**src/rtl/bus_resp_pkg.sv**
```systemverilog
`default_nettype none
// ============================================================================
//  Module   : bus_resp_pkg
//  Purpose  : Shared types and constants for the bus acknowledge responder:
//             the responder FSM state encoding and the default data width.
//  Ports    : none (package)
//  Revision : 1.0 - initial release
// ============================================================================
package bus_resp_pkg;

    localparam int DW_DEFAULT = 32;

    typedef enum logic [1:0] {
        IDLE = 2'd0,    // queue empty, nothing to acknowledge
        WAIT = 2'd1,    // head request counting down its delay
        ACK  = 2'd2     // bus_ack high for exactly this cycle
    } state_t;

endpackage
`default_nettype wire

```
**src/rtl/bus_resp_fifo.sv**
```systemverilog
`default_nettype none
// ============================================================================
//  Module   : bus_resp_fifo
//  Purpose  : Synchronous in-order request queue with occupancy count.
//             The head entry is presented combinationally on pop_data.
//  Ports    : clk       - clock, rising edge
//             reset     - asynchronous reset, active-high (clears pointers/count)
//             push      - write push_data at the tail (caller ensures not full)
//             push_data - DW-bit entry to enqueue
//             pop       - drop the head entry (caller ensures not empty)
//             pop_data  - current head entry
//             count     - number of stored entries, 0..DEPTH
//  Revision : 1.0 - initial release
// ============================================================================
module bus_resp_fifo #(
    parameter int DW    = 32,
    parameter int DEPTH = 4
) (
    input  logic                         clk,
    input  logic                         reset,
    input  logic                         push,
    input  logic [DW-1:0]                push_data,
    input  logic                         pop,
    output logic [DW-1:0]                pop_data,
    output logic [$clog2(DEPTH+1)-1:0]   count
);

    localparam int AW = $clog2(DEPTH);
    localparam int CW = $clog2(DEPTH+1);

    logic [DW-1:0] mem [DEPTH];
    logic [AW-1:0] wr_ptr;
    logic [AW-1:0] rd_ptr;
    logic [CW-1:0] cnt;

    // DEPTH is a power of two, so the pointers wrap naturally modulo DEPTH.
    always_ff @(posedge clk or posedge reset) begin
        if (reset) begin
            wr_ptr <= '0;
            rd_ptr <= '0;
            cnt    <= '0;
        end else begin
            if (push) begin
                wr_ptr <= wr_ptr + AW'(1);
            end
            if (pop) begin
                rd_ptr <= rd_ptr + AW'(1);
            end
            case ({push, pop})
                2'b10:   cnt <= cnt + CW'(1);
                2'b01:   cnt <= cnt - CW'(1);
                default: cnt <= cnt;
            endcase
        end
    end

    // Storage needs no reset: entries are only visible once counted.
    always_ff @(posedge clk) begin
        if (push) begin
            mem[wr_ptr] <= push_data;
        end
    end

    assign pop_data = mem[rd_ptr];
    assign count    = cnt;

endmodule
`default_nettype wire

```
**src/rtl/bus_ack_responder.sv**
```systemverilog
`default_nettype none
// ============================================================================
//  Module   : bus_ack_responder
//  Purpose  : Queues single-cycle bus requests and answers each one with a
//             single-cycle acknowledge carrying its payload, no earlier than
//             ACK_DELAY cycles after the request and ACK_DELAY cycles after
//             the previous acknowledge.
//  Ports    : clk       - clock, rising edge
//             reset     - asynchronous reset, active-high
//             bus_req   - request pulse
//             bus_data  - request payload (valid with bus_req)
//             bus_ack   - acknowledge pulse
//             ack_data  - acknowledged payload, 0 when bus_ack is low
//             pending   - queued, un-acked requests
//             overflow  - sticky: a request was dropped on a full queue
//             proto_err - sticky: bus_req held high two cycles in a row
//  Options  : BUS_ACK_RESPONDER_PROTO_CHK_EN - enables the proto_err checker;
//             when undefined proto_err is constant 0.
//  Revision : 1.0 - initial release
// ============================================================================
module bus_ack_responder
    import bus_resp_pkg::*;
#(
    parameter int DW        = DW_DEFAULT,
    parameter int DEPTH     = 4,
    parameter int ACK_DELAY = 2
) (
    input  logic                         clk,
    input  logic                         reset,
    input  logic                         bus_req,
    input  logic [DW-1:0]                bus_data,
    output logic                         bus_ack,
    output logic [DW-1:0]                ack_data,
    output logic [$clog2(DEPTH+1)-1:0]   pending,
    output logic                         overflow,
    output logic                         proto_err
);

    localparam int             CW       = $clog2(DEPTH+1);
    localparam logic [CW-1:0]  FULL     = CW'(DEPTH);
    // WAIT lasts ACK_DELAY-1 cycles; the count is loaded on entry.
    localparam logic [3:0]     CNT_LOAD = 4'(ACK_DELAY - 1);

    state_t        state;
    state_t        state_next;
    logic [3:0]    cnt;
    logic [3:0]    cnt_next;
    logic          push;
    logic          pop;
    logic [DW-1:0] head_data;

    // Fullness is judged on the pre-edge count: no bypass through a pop.
    assign push = bus_req && (pending != FULL);

    bus_resp_fifo #(
        .DW    (DW),
        .DEPTH (DEPTH)
    ) u_fifo (
        .clk       (clk),
        .reset     (reset),
        .push      (push),
        .push_data (bus_data),
        .pop       (pop),
        .pop_data  (head_data),
        .count     (pending)
    );

    always_ff @(posedge clk or posedge reset) begin
        if (reset) begin
            state <= IDLE;
            cnt   <= 4'd0;
        end else begin
            state <= state_next;
            cnt   <= cnt_next;
        end
    end

    always_comb begin
        state_next = state;
        cnt_next   = cnt;
        pop        = 1'b0;
        case (state)
            IDLE: begin
                if (push) begin
                    // A one-cycle delay has no countdown phase at all.
                    if (ACK_DELAY == 1) begin
                        state_next = ACK;
                    end else begin
                        state_next = WAIT;
                        cnt_next   = CNT_LOAD;
                    end
                end
            end
            WAIT: begin
                if (cnt <= 4'd1) begin
                    state_next = ACK;
                end else begin
                    cnt_next = cnt - 4'd1;
                end
            end
            ACK: begin
                pop = 1'b1;
                // Queue still non-empty after this pop (counting a same-cycle push)?
                if ((pending > CW'(1)) || push) begin
                    if (ACK_DELAY == 1) begin
                        state_next = ACK;
                    end else begin
                        state_next = WAIT;
                        cnt_next   = CNT_LOAD;
                    end
                end else begin
                    state_next = IDLE;
                end
            end
            default: begin
                state_next = IDLE;
            end
        endcase
    end

    assign bus_ack  = (state == ACK);
    assign ack_data = bus_ack ? head_data : '0;

    always_ff @(posedge clk or posedge reset) begin
        if (reset) begin
            overflow <= 1'b0;
        end else if (bus_req && (pending == FULL)) begin
            overflow <= 1'b1;
        end
    end

`ifdef BUS_ACK_RESPONDER_PROTO_CHK_EN
    logic req_d;

    always_ff @(posedge clk or posedge reset) begin
        if (reset) begin
            req_d     <= 1'b0;
            proto_err <= 1'b0;
        end else begin
            req_d <= bus_req;
            if (bus_req && req_d) begin
                proto_err <= 1'b1;
            end
        end
    end
`else
    assign proto_err = 1'b0;
`endif

endmodule
`default_nettype wire

```
**config.mk**
```make
export PLATFORM = ihp-sg13g2
export DESIGN_NAME = bus_ack_responder
export DESIGN_NICKNAME = d
export VERILOG_FILES = /design/src/rtl/bus_resp_pkg.sv /design/src/rtl/bus_resp_fifo.sv /design/src/rtl/bus_ack_responder.sv
export SDC_FILE = /design/constraint.sdc
export NUM_CORES = 1
export LEC_CHECK = 0
export CAP_MARGIN = 15
export CORE_MARGIN = 20
export CORE_UTILIZATION = 55
export DETAILED_ROUTE_END_ITERATION = 8
export DONT_BUFFER_PORTS = 1
export PLACE_DENSITY = 0.74
export SLEW_MARGIN = 15
export SYNTH_ARGS = -nofsm -noshare
export SYNTH_HDL_FRONTEND = slang
export SYNTH_HIERARCHICAL = 1
export SYNTH_SLANG_ARGS = --single-unit
```
**constraint.sdc**
```tcl
create_clock -name clk -period 1.7 [get_ports clk]
set_input_delay 0.255 -clock clk [delete_from_list [all_inputs] [get_ports clk]]
set_output_delay 0.255 -clock clk [all_outputs]
set_load 0.01 [all_outputs]
```
==> impl_summary.txt, run 1 <==
----------------------------------------------------
[Outcome]
  Status ... finished with violations
  Violated checks ... fanout limit

[Floorplanning]
  Tapcells ... 0
  Y dimension of the die ... ~190 um
  Overall die area ... 34800 um^2
  Starting density of the core ... 56.2%
  Cell Rows ... 38
  Chip width ... 187 um
  Area of the core ... 21000 um^2
  Number of top-level pins ... 73

[Global routing]
  Grt total ovfl ... 0
  Wire length of the first global-routing pass ... 29500 um
  Number of global-route vias before repair ... ~4000
  Number of antenna violations at the first check in global routing ... 0
  GR Util All Layers ... between 7 and 8%
  Maximum number of pins on one net before global-route repair ... 17

[Route]
  Number of nets with antenna violations after detailed routing ... 0
  Remaining design rule violation count ... 0
  Total via count after detailed routing ... 3720
  Vias per cell ... between 5 and 6
  Detailed-route wire length ... 19600 um
  Initial detailed-routing violation count ... 120
  First-pass iteration count of the detailed router ... 4
  Avg WL per Cell ... 29.7 um

[Power]
  P per Cell Area ... a little over 1000 nW/um^2
  Leak ... ~520 nW
  Highest ir drop seen on vdd ... 9.12 mV

[Synthesis]
  Total of warnings raised by yosys ... 4
  Combined area of all synthesized cells ... 11800 um^2
  Post-synthesis cell count ... 420
  Unique masters post-synth ... 35
  Most area-hungry cell type in the Yosys netlist ... sg13g2_dfrbpq_1
  Proportion of netlist area held by the largest area contributor ... 58.8%
  Post-synthesis sequential area ratio ... around three fifths
  Most used flip-flop cell after synthesis ... sg13g2_dfrbpq_1
  Yosys reg bits ... 142
  Area contributors post-synth ... sg13g2_dfrbpq_1 59%, sg13g2_mux2_1 20%, sg13g2_mux4_1 10%
  Average cell area after synthesis ... about 28 um^2

[Setup path]
  Source of the critical timing path ... u_fifo/rd_ptr[1]
  Critical path fanouts, max ... 8
  Critical path startpoint category ... register
  RR Endpoint ... u_fifo/mem[1][20]
  Endpoint required time on the critical path ... 1.44 ns
  Setup slack, reg-to-reg ... 0.19 ns
  R2r worst-path depth ... 7
  Crit path kind ... register to output port
  CP Capture Type ... output port
  Launching point of the worst reg2reg path ... u_fifo/count[2]
  Data arrival time of the critical path ... around 1.3 ns

[Clock network]
  Maximum clock insertion buffer count ... 3
  TritonCTS clock tree ... built
  Root buffer selected by CTS ... sg13g2_buf_8
  Clock insertion delay at the later pin of the skew report ... 0.37 ns
  Total CTS buffers ... 49
  Worst-path clk slew ... 0.02 ns
  Number of H-tree levels ... 5
  CTS sink count ... ~140

[Layout]
  Post-route standard cell area excluding fillers ... ~15000 um^2
  Share of post-route cells with drive strength above 1 ... 12.3%
  Final cell count without fillers ... 660
  Final cell utilization of the core ... a little under three quarters
  Antenna cell count ... 0
  Final net count ... 683
  Area Overhead vs Synth ... 26.3%

[STA]
  Final clock period utilization by the worst path ... between 90% and 100%
  Unrepaired setup endpoints after global routing ... no
  Post-layout min period ... ~1.6 ns
  Worst setup skew after layout ... 0.00760 ns
  Upper clock frequency limit ... 0.645 GHz
  Final setup violation count ... 0
  Worst slew margin relative to its limit ... between 80% and 90%
  Number of max-fanout violations in the final report ... 1
  Setup_tns ... 0 ns
  Final Hold Vio Count ... 0
  Final count of pins violating max slew ... 0
  Transition at the pin with the smallest max-transition slack ... 0.290 ns

[Placed design]
  Inst Count DP ... 558
  Placed Area ... 12700 um^2
  HPWL after detailed placement ... 14100 um
  GPL Wtd Cong ... 0.501
  Count of buffers from port buffering ... 0

[Min path]
  Hold Path Cell Cnt ... 1
  Endpoint, Worst Hold ... u_fifo/mem[1][19]
  Source of the worst hold timing path ... bus_data[19]
  Classification of the worst-slack hold path ... input pin to register

[Flow run]
  Number of max-cap violations ... 0

----------------------------------------------------
-- per-stage QoR --
stage               total power [mW]  hold WS, ns  worst slack, ns
CTS                             15.1     0.000284          0.00713
floorplan                       10.3        0.266            0.415
detailed placement              11.1        0.287            0.177
global route                    15.7     0.000845          0.00970
finish                          15.1       0.0196            0.149
global placement                10.9        0.280            0.209
-- report_power, final --
part / total, mW / switching, mW / internal, mW
Combinational: 3.65 / 1.28 / 2.36
Clock: 4.01 / 1.20 / 2.81
Sequential: 7.44 / 0.648 / 6.79
-- metal layers --
metal / global-route usage, % / wire [um] / part of all wire [%]
Metal5: 0 / 0 / 0
Metal2: 19.3 / 11000 / 56
Metal3: 12.1 / 8540 / 44
Metal4: 0 / 95 / 0.48
-- cell usage in the layout, fill, tap and decap left out, drive strengths merged --
master / instances
xnor2: 5
o21ai: 5
nor3: 2
nand3b: 2
nand2: 3
a22oi: 2
mux4: 32
and2: 33
inv: 20
or2: 2
tiehi: 128
buf: 91
nand3: 2
nor2: 6
or3: 1
a221oi: 1
mux2: 130
nor2b: 6
a21oi: 1
dlygate4sd3: 37
a21o: 2
dfrbpq: 142
xor2: 3
tielo: 1
nand2b: 3
-- critical path: stages (launching register included) --
cell and delay [ns]:
sg13g2_dfrbpq_1 0.32, sg13g2_buf_1 0.30, sg13g2_mux4_1 0.20, sg13g2_and2_1 0.11
-- flip-flops by register name, summed over array words and instances, names as in the netlist --
name           count
u_fifo/mem       128
cnt                4
overflow           1
state              2
u_fifo/wr_ptr      2
u_fifo/rd_ptr      2
u_fifo/count       3
-- cell type report --
| type | instances | area [um^2] |
|---|---|---|
| Multi-Input combinational cell | 241 | 4380 |
| Inverter | 6 | 45.4 |
| Tie cell | 129 | 936 |
| Clock inverter | 14 | 76.2 |
| Timing Repair Buffer | 79 | 1040 |
| Fill cell | 838 | 6090 |
| Sequential cell | 142 | 6960 |
| Clock buffer | 49 | 1500 |
-- logic make-up (layout without fill, tap and decap cells) --
| group | after synthesis | count (layout) | share of synthesized area [%] |
|---|---|---|---|
| muxes | 162 | 162 | 30.3 |
| DFF | 142 | 142 | 58.8 |
| and+or+nand+nor | 60 | 60 | 4.76 |
| buffers and inverters | 35 | 148 | 4.02 |
| AOI/OAI and AO/OA | 11 | 11 | 0.997 |
| xor gates and xnor gates | 8 | 8 | 0.982 |
| other | 2 | 129 | 0.123 |
-- how the worst max path moves through the flow --
stage	depth (start not counted)	slack, ns	end
final	3	0.15	ack_data[6]
after global placement	8	0.21	u_fifo/mem[1][19]
after detailed placement	8	0.18	u_fifo/mem[1][20]
after floorplan	8	0.42	u_fifo/mem[0][0]
after CTS	3	0.007	ack_data[28]
after global routing	3	0.01	ack_data[6]
-- repair_timing --
action,in CTS,in global routing
gates resized for setup,1,0
gates cloned,0,0
setup buffers,0,2
pin swaps,0,0
hold buffers,17,20
endpoints found under the setup margin,2,3
hold endpoints to repair,34,46
-- synth_stat cells, types with 5 or more instances --
cell             count
sg13g2_and2_1       33
sg13g2_buf_8         6
sg13g2_xnor2_1       5
sg13g2_mux2_1      128
sg13g2_inv_1         5
sg13g2_o21ai_1       5
sg13g2_mux4_1       32
sg13g2_nor2b_1       5
sg13g2_buf_1         6
sg13g2_dfrbpq_1    142
sg13g2_buf_2         6
sg13g2_buf_4        10
Note: power is estimated with default switching activity, not from simulation.
==> inputs of run 2 (changes only) <==
--- a/config.mk
+++ b/config.mk
@@ -7,12 +7,11 @@
 export LEC_CHECK = 0
 export CAP_MARGIN = 15
 export CORE_MARGIN = 20
-export CORE_UTILIZATION = 55
+export CORE_UTILIZATION = 50
 export DETAILED_ROUTE_END_ITERATION = 8
 export DONT_BUFFER_PORTS = 1
-export PLACE_DENSITY = 0.74
+export PLACE_DENSITY = 0.68
 export SLEW_MARGIN = 15
 export SYNTH_ARGS = -nofsm -noshare
 export SYNTH_HDL_FRONTEND = slang
-export SYNTH_HIERARCHICAL = 1
 export SYNTH_SLANG_ARGS = --single-unit
==> impl_summary.txt, run 2 <==
----------------------------------------------------
[Outcome]
  Status ... finished with violations
  Violated checks ... fanout limit

[Synthesis]
  Proportion of netlist area held by the largest area contributor ... 57.3%
  Post-synthesis sequential area ratio ... 57.3%
  Post-synthesis cell count ... 429
  Most common cell in the netlist ... sg13g2_dfrbpq_1
  Most used flip-flop cell after synthesis ... sg13g2_dfrbpq_1
  Combined area of all synthesized cells ... 12100 um^2
  Area contributors post-synth ... sg13g2_dfrbpq_1 57%, sg13g2_mux2_1 19%, sg13g2_mux4_1 10%
  Total of warnings raised by yosys ... 1
  Yosys reg bits ... around 140
  Commonest cells post-synth ... 142 x sg13g2_dfrbpq_1, 126 x sg13g2_mux2_1, 34 x sg13g2_and2_1, 32 x sg13g2_mux4_1, 10 x sg13g2_buf_16
  Unique masters post-synth ... 34
  Average cell area after synthesis ... ~28 um^2
  Most area-hungry cell type in the Yosys netlist ... sg13g2_dfrbpq_1

[STA]
  Unrepaired setup endpoints after global routing ... no
  Final clock period utilization by the worst path ... 90.0%
  Upper clock frequency limit ... 0.654 GHz
  Final setup violation count ... 0
  Worst slew margin relative to its limit ... 88.9%
  Final Hold Vio Count ... 0
  Hold slack final ... 0.0172 ns
  Setup_tns ... 0 ns
  Final count of pins violating max slew ... 0
  Post-layout min period ... 1.53 ns
  Transition at the pin with the smallest max-transition slack ... around 0.28 ns
  Worst setup slack after layout ... roughly 0.17 ns
  Worst setup skew after layout ... 0.00310 ns
  Number of max-fanout violations in the final report ... 1

[Power]
  Total power consumption of the routed design ... 15.0 mW
  Leak ... 663 nW
  Highest ir drop seen on vdd ... 11.1 mV
  P per Cell Area ... 997 nW/um^2

[Min path]
  Classification of the worst-slack hold path ... input pin to register
  Endpoint, Worst Hold ... u_fifo.mem[2][27]
  Source of the worst hold timing path ... bus_data[27]
  Hold Path Cell Cnt ... 1

[Route]
  Length of routed Metal4 wiring ... around 150 um
  First-pass iteration count of the detailed router ... 4
  Avg WL per Cell ... 30.8 um
  Initial detailed-routing violation count ... about 180
  Detailed-route wire length ... 20700 um
  Total via count after detailed routing ... slightly below 4000
  Metal3 layer wire length in the routed design ... 9510 um
  Remaining design rule violation count ... 0
  Wire length on Metal2 ... 11100 um
  Number of nets with antenna violations after detailed routing ... 0
  Vias per cell ... 5.75

[Clock network]
  Maximum clock insertion buffer count ... 3
  Clock insertion delay at the later pin of the skew report ... 0.37 ns
  # Post-CTS Setup Buffers ... 0
  Root buffer selected by CTS ... sg13g2_buf_8
  CTS sink count ... 142
  TritonCTS clock tree ... built
  Number of H-tree levels ... 5
  Total CTS buffers ... between 40 and 50
  Worst-path clk slew ... 0.02 ns

[Layout]
  Area Overhead vs Synth ... 23.8%
  Share of post-route cells with drive strength above 1 ... 10.9%
  Count of fill cells added during filler insertion ... 1052
  Largest register FFs ... 128
  Antenna cell count ... 0
  Final net count ... between 600 and 700
  Register containing the most flip-flops in the final layout ... u_fifo.mem
  Commonest non-fill, non-tap cell in the layout ... sg13g2_dfrbpq_1
  Final cell utilization of the core ... 63.9%
  Highest-count cells in the layout ignoring fill and taps ... 141 x sg13g2_dfrbpq_1, 128 x sg13g2_tiehi, 126 x sg13g2_mux2_1, 47 x sg13g2_dlygate4sd3_1
  Area used by multi-input combinational logic ... about 4400 um^2
  Post-route standard cell area excluding fillers ... ~15000 um^2
  Footprint of the flip-flops and latches ... 6960 um^2
  Final cell count without fillers ... approximately 670

[Global routing]
  Number of antenna violations at the first check in global routing ... 0
  Maximum number of pins on one net before global-route repair ... 17
  Wire length of the first global-routing pass ... about 31000 um
  Grt total ovfl ... 0
  GR Util All Layers ... 7.20%
  Number of global-route vias before repair ... approximately 4200

[Floorplanning]
  Y dimension of the die ... 196 um
  Number of top-level pins ... 73
  Starting density of the core ... 51.6%
  Area of the core ... around 24000 um^2
  Chip width ... 196 um
  Overall die area ... 38300 um^2
  Cell Rows ... 40
  Tapcells ... 0

[Placed design]
  Count of buffers from port buffering ... 0
  Inst Count DP ... 562
  HPWL after detailed placement ... around 14000 um
  GPL Wtd Cong ... around 0.5
  Worst slack at placement ... about 0.27 ns
  Placed Area ... 12700 um^2

[Setup path]
  Endpoint required time on the critical path ... 1.44 ns
  RR Endpoint ... u_fifo.mem[3][29]
  R2r worst-path depth ... 6
  Launching point of the worst reg2reg path ... u_fifo.count[0]
  Setup slack, reg-to-reg ... roughly 0.25 ns
  CP Capture Type ... output port
  Data arrival time of the critical path ... 1.27 ns
  Critical path fanouts, max ... 6
  Critical path startpoint category ... register
  Crit path kind ... register to output port

[Flow run]
  Number of max-cap violations ... 0

----------------------------------------------------
[run 2: cell types whose count changed in the layout (fill, tap and decap cells not counted), sizes merged, moves of 3 or more]
| cell | before | now |
|---|---|---|
| buf | 91 | 86 |
| and3 | 0 | 3 |
| a21oi | 1 | 5 |
| dlygate4sd3 | 37 | 47 |
| nor3 | 2 | 7 |
[run 2: worst max-delay path, cell delays in order (launching register included)]
cell and delay (ns):
sg13g2_dfrbpq_2 0.24, sg13g2_buf_2 0.12, sg13g2_buf_2 0.14, sg13g2_mux4_1 0.28, sg13g2_and2_1 0.12
[run 2: layout make-up]
class / count / area share, %
Clock buffer: 49 / 10.0
Clock inverter: 14 / 0.507
Sequential cell: 142 / 46.3
Multi-Input combinational cell: 250 / 29.4
Inverter: 4 / 0.193
Tie cell: 129 / 6.23
Timing Repair Buffer: 84 / 7.29
[run 2: routing by layer]
layer | global-route usage, % | vias to the layer above | share of wire, %
Metal3 | 11.8 | 31 | 46
Metal1 | - | 2040 | -
Metal5 | 0 | - | 0
Metal4 | 0 | 0 | 0.73
Metal2 | 17.6 | 1796 | 53
[run 2: report_power, final]
group	switching [mW]	internal, mW
logic	1.26	2.27
registers	0.645	6.78
clock network	1.21	2.81
[run 2: what timing repair did]
action | in CTS | in global routing
hold endpoints to repair | 12 | 64
gates resized for setup | 3 | 2
setup endpoints to repair | 14 | 17
cloned | 0 | 0
hold buffers | 11 | 36
[run 2: how the worst max path moves through the flow]
stage / end / slack (ns) / from
floorplan: ack_data[10] / 0.56 / u_fifo.rd_ptr[0]
global placement: u_fifo.mem[3][11] / 0.33 / u_fifo.count[0]
detailed placement: u_fifo.mem[3][21] / 0.27 / u_fifo.count[0]
CTS: ack_data[27] / 0.03 / u_fifo.rd_ptr[0]
global route: ack_data[0] / 0.03 / u_fifo.rd_ptr[1]
finish: ack_data[27] / 0.17 / u_fifo.rd_ptr[0]
[run 2: kinds of logic (layout without fill, tap and decap cells)]
| family | after synthesis | after routing | share of synthesized area [%] |
|---|---|---|---|
| flops | 142 | 142 | 57.3 |
| other cells | 2 | 129 | 0.120 |
| buf+inv | 35 | 151 | 6.18 |
| mux | 160 | 160 | 29.2 |
| compound gates | 11 | 11 | 0.927 |
| simple gates | 74 | 74 | 5.64 |
| xor+xnor | 5 | 5 | 0.598 |
==> inputs of run 3 (changes only) <==
--- a/config.mk
+++ b/config.mk
@@ -5,12 +5,13 @@
 export SDC_FILE = /design/constraint.sdc
 export NUM_CORES = 1
 export LEC_CHECK = 0
+export BUFFER_PORTS_ARGS = -buffer_cell sg13g2_buf_2
 export CAP_MARGIN = 15
 export CORE_MARGIN = 20
 export CORE_UTILIZATION = 50
 export DETAILED_ROUTE_END_ITERATION = 8
-export DONT_BUFFER_PORTS = 1
-export PLACE_DENSITY = 0.68
+export MAX_ROUTING_LAYER = Metal4
+export PLACE_DENSITY = 0.72
 export SLEW_MARGIN = 15
 export SYNTH_ARGS = -nofsm -noshare
 export SYNTH_HDL_FRONTEND = slang
==> impl_summary.txt, run 3 (synthesis gave the netlist of run 2 again) <==
----------------------------------------------------
[Route]
  Avg WL per Cell ... 28.3 um
  Total via count after detailed routing ... between 3000 and 4000
  Vias per cell ... 5.52
  Remaining design rule violation count ... 0
  First-pass iteration count of the detailed router ... 4
  Number of nets with antenna violations after detailed routing ... 0
  Detailed-route wire length ... between 15000 and 20000 um
  Initial detailed-routing violation count ... ~120

[Placed design]
  GPL Wtd Cong ... 0.633
  Count of buffers from port buffering ... 71
  HPWL after detailed placement ... between 10000 and 15000 um
  Placed Area ... 13300 um^2
  Inst Count DP ... 639

[Global routing]
  Number of global-route vias before repair ... ~4400
  GR Util All Layers ... about a tenth
  Maximum number of pins on one net before global-route repair ... 17
  Number of antenna violations at the first check in global routing ... 0
  Wire length of the first global-routing pass ... 30900 um
  Grt total ovfl ... 0

[Setup path]
  Cell with the largest stage delay on the worst path ... sg13g2_mux4_1
  CP Capture Type ... output port
  Crit path kind ... register to output port
  Data arrival time of the critical path ... 1.40 ns
  Launching point of the worst reg2reg path ... u_fifo.count[0]
  Most common cell on crit path ... sg13g2_buf_2
  RR Endpoint ... u_fifo.mem[2][13]
  Endpoint required time on the critical path ... 1.44 ns
  Critical path fanouts, max ... 8
  R2r worst-path depth ... 6
  Ordered cell list for the critical path ... buf_2 -> mux4_1 -> and2_1 -> buf_2
  Critical path startpoint category ... register
  Delay of the slowest cell on the worst path ... 0.31 ns
  Setup slack, reg-to-reg ... 0.30 ns

[Min path]
  Source of the worst hold timing path ... bus_data[4]
  Hold Path Cell Cnt ... 2
  Classification of the worst-slack hold path ... input pin to register
  Endpoint, Worst Hold ... u_fifo.mem[1][4]

[Floorplanning]
  Cell Rows ... 40
  Y dimension of the die ... ~200 um
  Tapcells ... 0
  Number of top-level pins ... 73
  Overall die area ... roughly 38000 um^2
  Starting density of the core ... 51.6%
  Chip width ... 196 um
  Area of the core ... ~24000 um^2

[Outcome]
  Violated checks ... fanout limit
  Status ... finished with violations

[Layout]
  Post-route standard cell area excluding fillers ... 14900 um^2
  Register containing the most flip-flops in the final layout ... u_fifo.mem
  Area Overhead vs Synth ... 22.9%
  Final cell utilization of the core ... 63.4%
  Count of fill cells added during filler insertion ... 1080
  Largest register FFs ... 128
  Commonest non-fill, non-tap cell in the layout ... sg13g2_dfrbpq_1
  Antenna cell count ... 0
  Final cell count without fillers ... 703
  Final net count ... 726
  Highest-count cells in the layout ignoring fill and taps ... 142 x sg13g2_dfrbpq_1, 128 x sg13g2_tiehi, 126 x sg13g2_mux2_1, 87 x sg13g2_buf_2, 34 x sg13g2_and2_1
  Share of post-route cells with drive strength above 1 ... 20.3%

[Clock network]
  Number of H-tree levels ... 5
  Total CTS buffers ... 49
  CTS sink count ... 142
  Root buffer selected by CTS ... sg13g2_buf_8
  Maximum clock insertion buffer count ... 3
  Worst-path clk slew ... 0.03 ns
  Clock insertion delay at the later pin of the skew report ... approximately 0.37 ns
  TritonCTS clock tree ... built

[STA]
  Final clock period utilization by the worst path ... 97.1%
  Final Hold Vio Count ... 0
  Worst slew margin relative to its limit ... 88.5%
  Final count of pins violating max slew ... 0
  Upper clock frequency limit ... about 0.6 GHz
  Transition at the pin with the smallest max-transition slack ... 0.288 ns
  Final setup violation count ... 0
  Worst setup skew after layout ... 0.00789 ns
  Unrepaired setup endpoints after global routing ... yes
  Number of max-fanout violations in the final report ... 1
  Post-layout min period ... roughly 1.7 ns

[Power]
  Highest ir drop seen on vdd ... 25.1 mV
  Leak ... 658 nW
  Portion of total power attributed to sequential cells ... between 40% and 50%
  Total power consumption of the routed design ... 15.1 mW
  Switch share ... 20.8%
  Internal power contribution ... 12.0 mW
  P per Cell Area ... roughly 1000 nW/um^2
  Fraction of power consumed by the clock network ... 26.5%
  Psw ... 3.14 mW
  Share of power burned in combinational logic ... 24.5%

[Flow run]
  Number of max-cap violations ... 0

----------------------------------------------------
[run 3: worst max-delay path by stage]
stage | end | slack, ns | depth (start not counted) | start
global route | ack_data[25] | -0.04 | 4 | u_fifo.rd_ptr[0]
global placement | u_fifo.mem[2][16] | 0.31 | 7 | bus_req
floorplan | ack_data[10] | 0.56 | 4 | u_fifo.rd_ptr[0]
detailed placement | ack_data[14] | 0.23 | 7 | state[0]
CTS | ack_data[5] | 0.004 | 4 | u_fifo.rd_ptr[0]
finish | ack_data[25] | 0.05 | 4 | u_fifo.rd_ptr[0]
[run 3: metal layers]
layer   up-vias  wire, um  share of wire, %  track usage, %
Metal3       30      8670                44            11.3
Metal4        0       115              0.58               0
Metal1     2108         -                 -               -
Metal2     1741     11100                56            17.7
Metal5        -         0                 0               -
[run 3: final cells by class]
type	count	area (um^2)	area share, %
clock buffer	49	1500	10.1
clock inverter	14	76.2	0.511
inverter	4	29.0	0.195
multi-input combinational	250	4410	29.6
sequential	142	6960	46.7
tie	129	936	6.28
timing repair buffer	115	992	6.66
[run 3: metrics by stage]
step	hold slack, ns	setup TNS [ns]	setup slack (ns)
2_1_floorplan	0.271	0	0.557
3_3_place_gp	0.275	0	0.311
3_5_place_dp	0.275	0	0.226
4_1_cts	0.0803	0	0.00350
5_1_grt	0.0718	-0.104	-0.0378
6_report	0.0960	0	0.0499
[run 3: critical path: cells and delay by family (launching register included)]
family | cells | cell delay (ns)
AND/OR/NAND/NOR | 1 | 0.10
multiplexers | 1 | 0.31
buffers and inverters | 2 | 0.35
flip-flops | 1 | 0.27
[run 3: timing repair]
| item | in CTS | in global routing |
|---|---|---|
| pin swaps | 0 | 0 |
| gates resized for setup | 1 | 1 |
| gates cloned | 0 | 0 |
| hold buffers | 0 | 0 |
| setup buffers | 1 | 0 |
| endpoints found under the setup margin | 10 | 12 |
[run 3: power groups by stage]
stage          Combinational (mW)  Clock (mW)  Sequential, mW
2_1_floorplan                3.27           0            7.18
5_1_grt                      3.98        4.20            7.54
6_report                     3.70        4.00            7.39
3_3_place_gp                 3.63           0            7.40
4_1_cts                      3.74        4.04            7.42
3_5_place_dp                 3.70           0            7.45
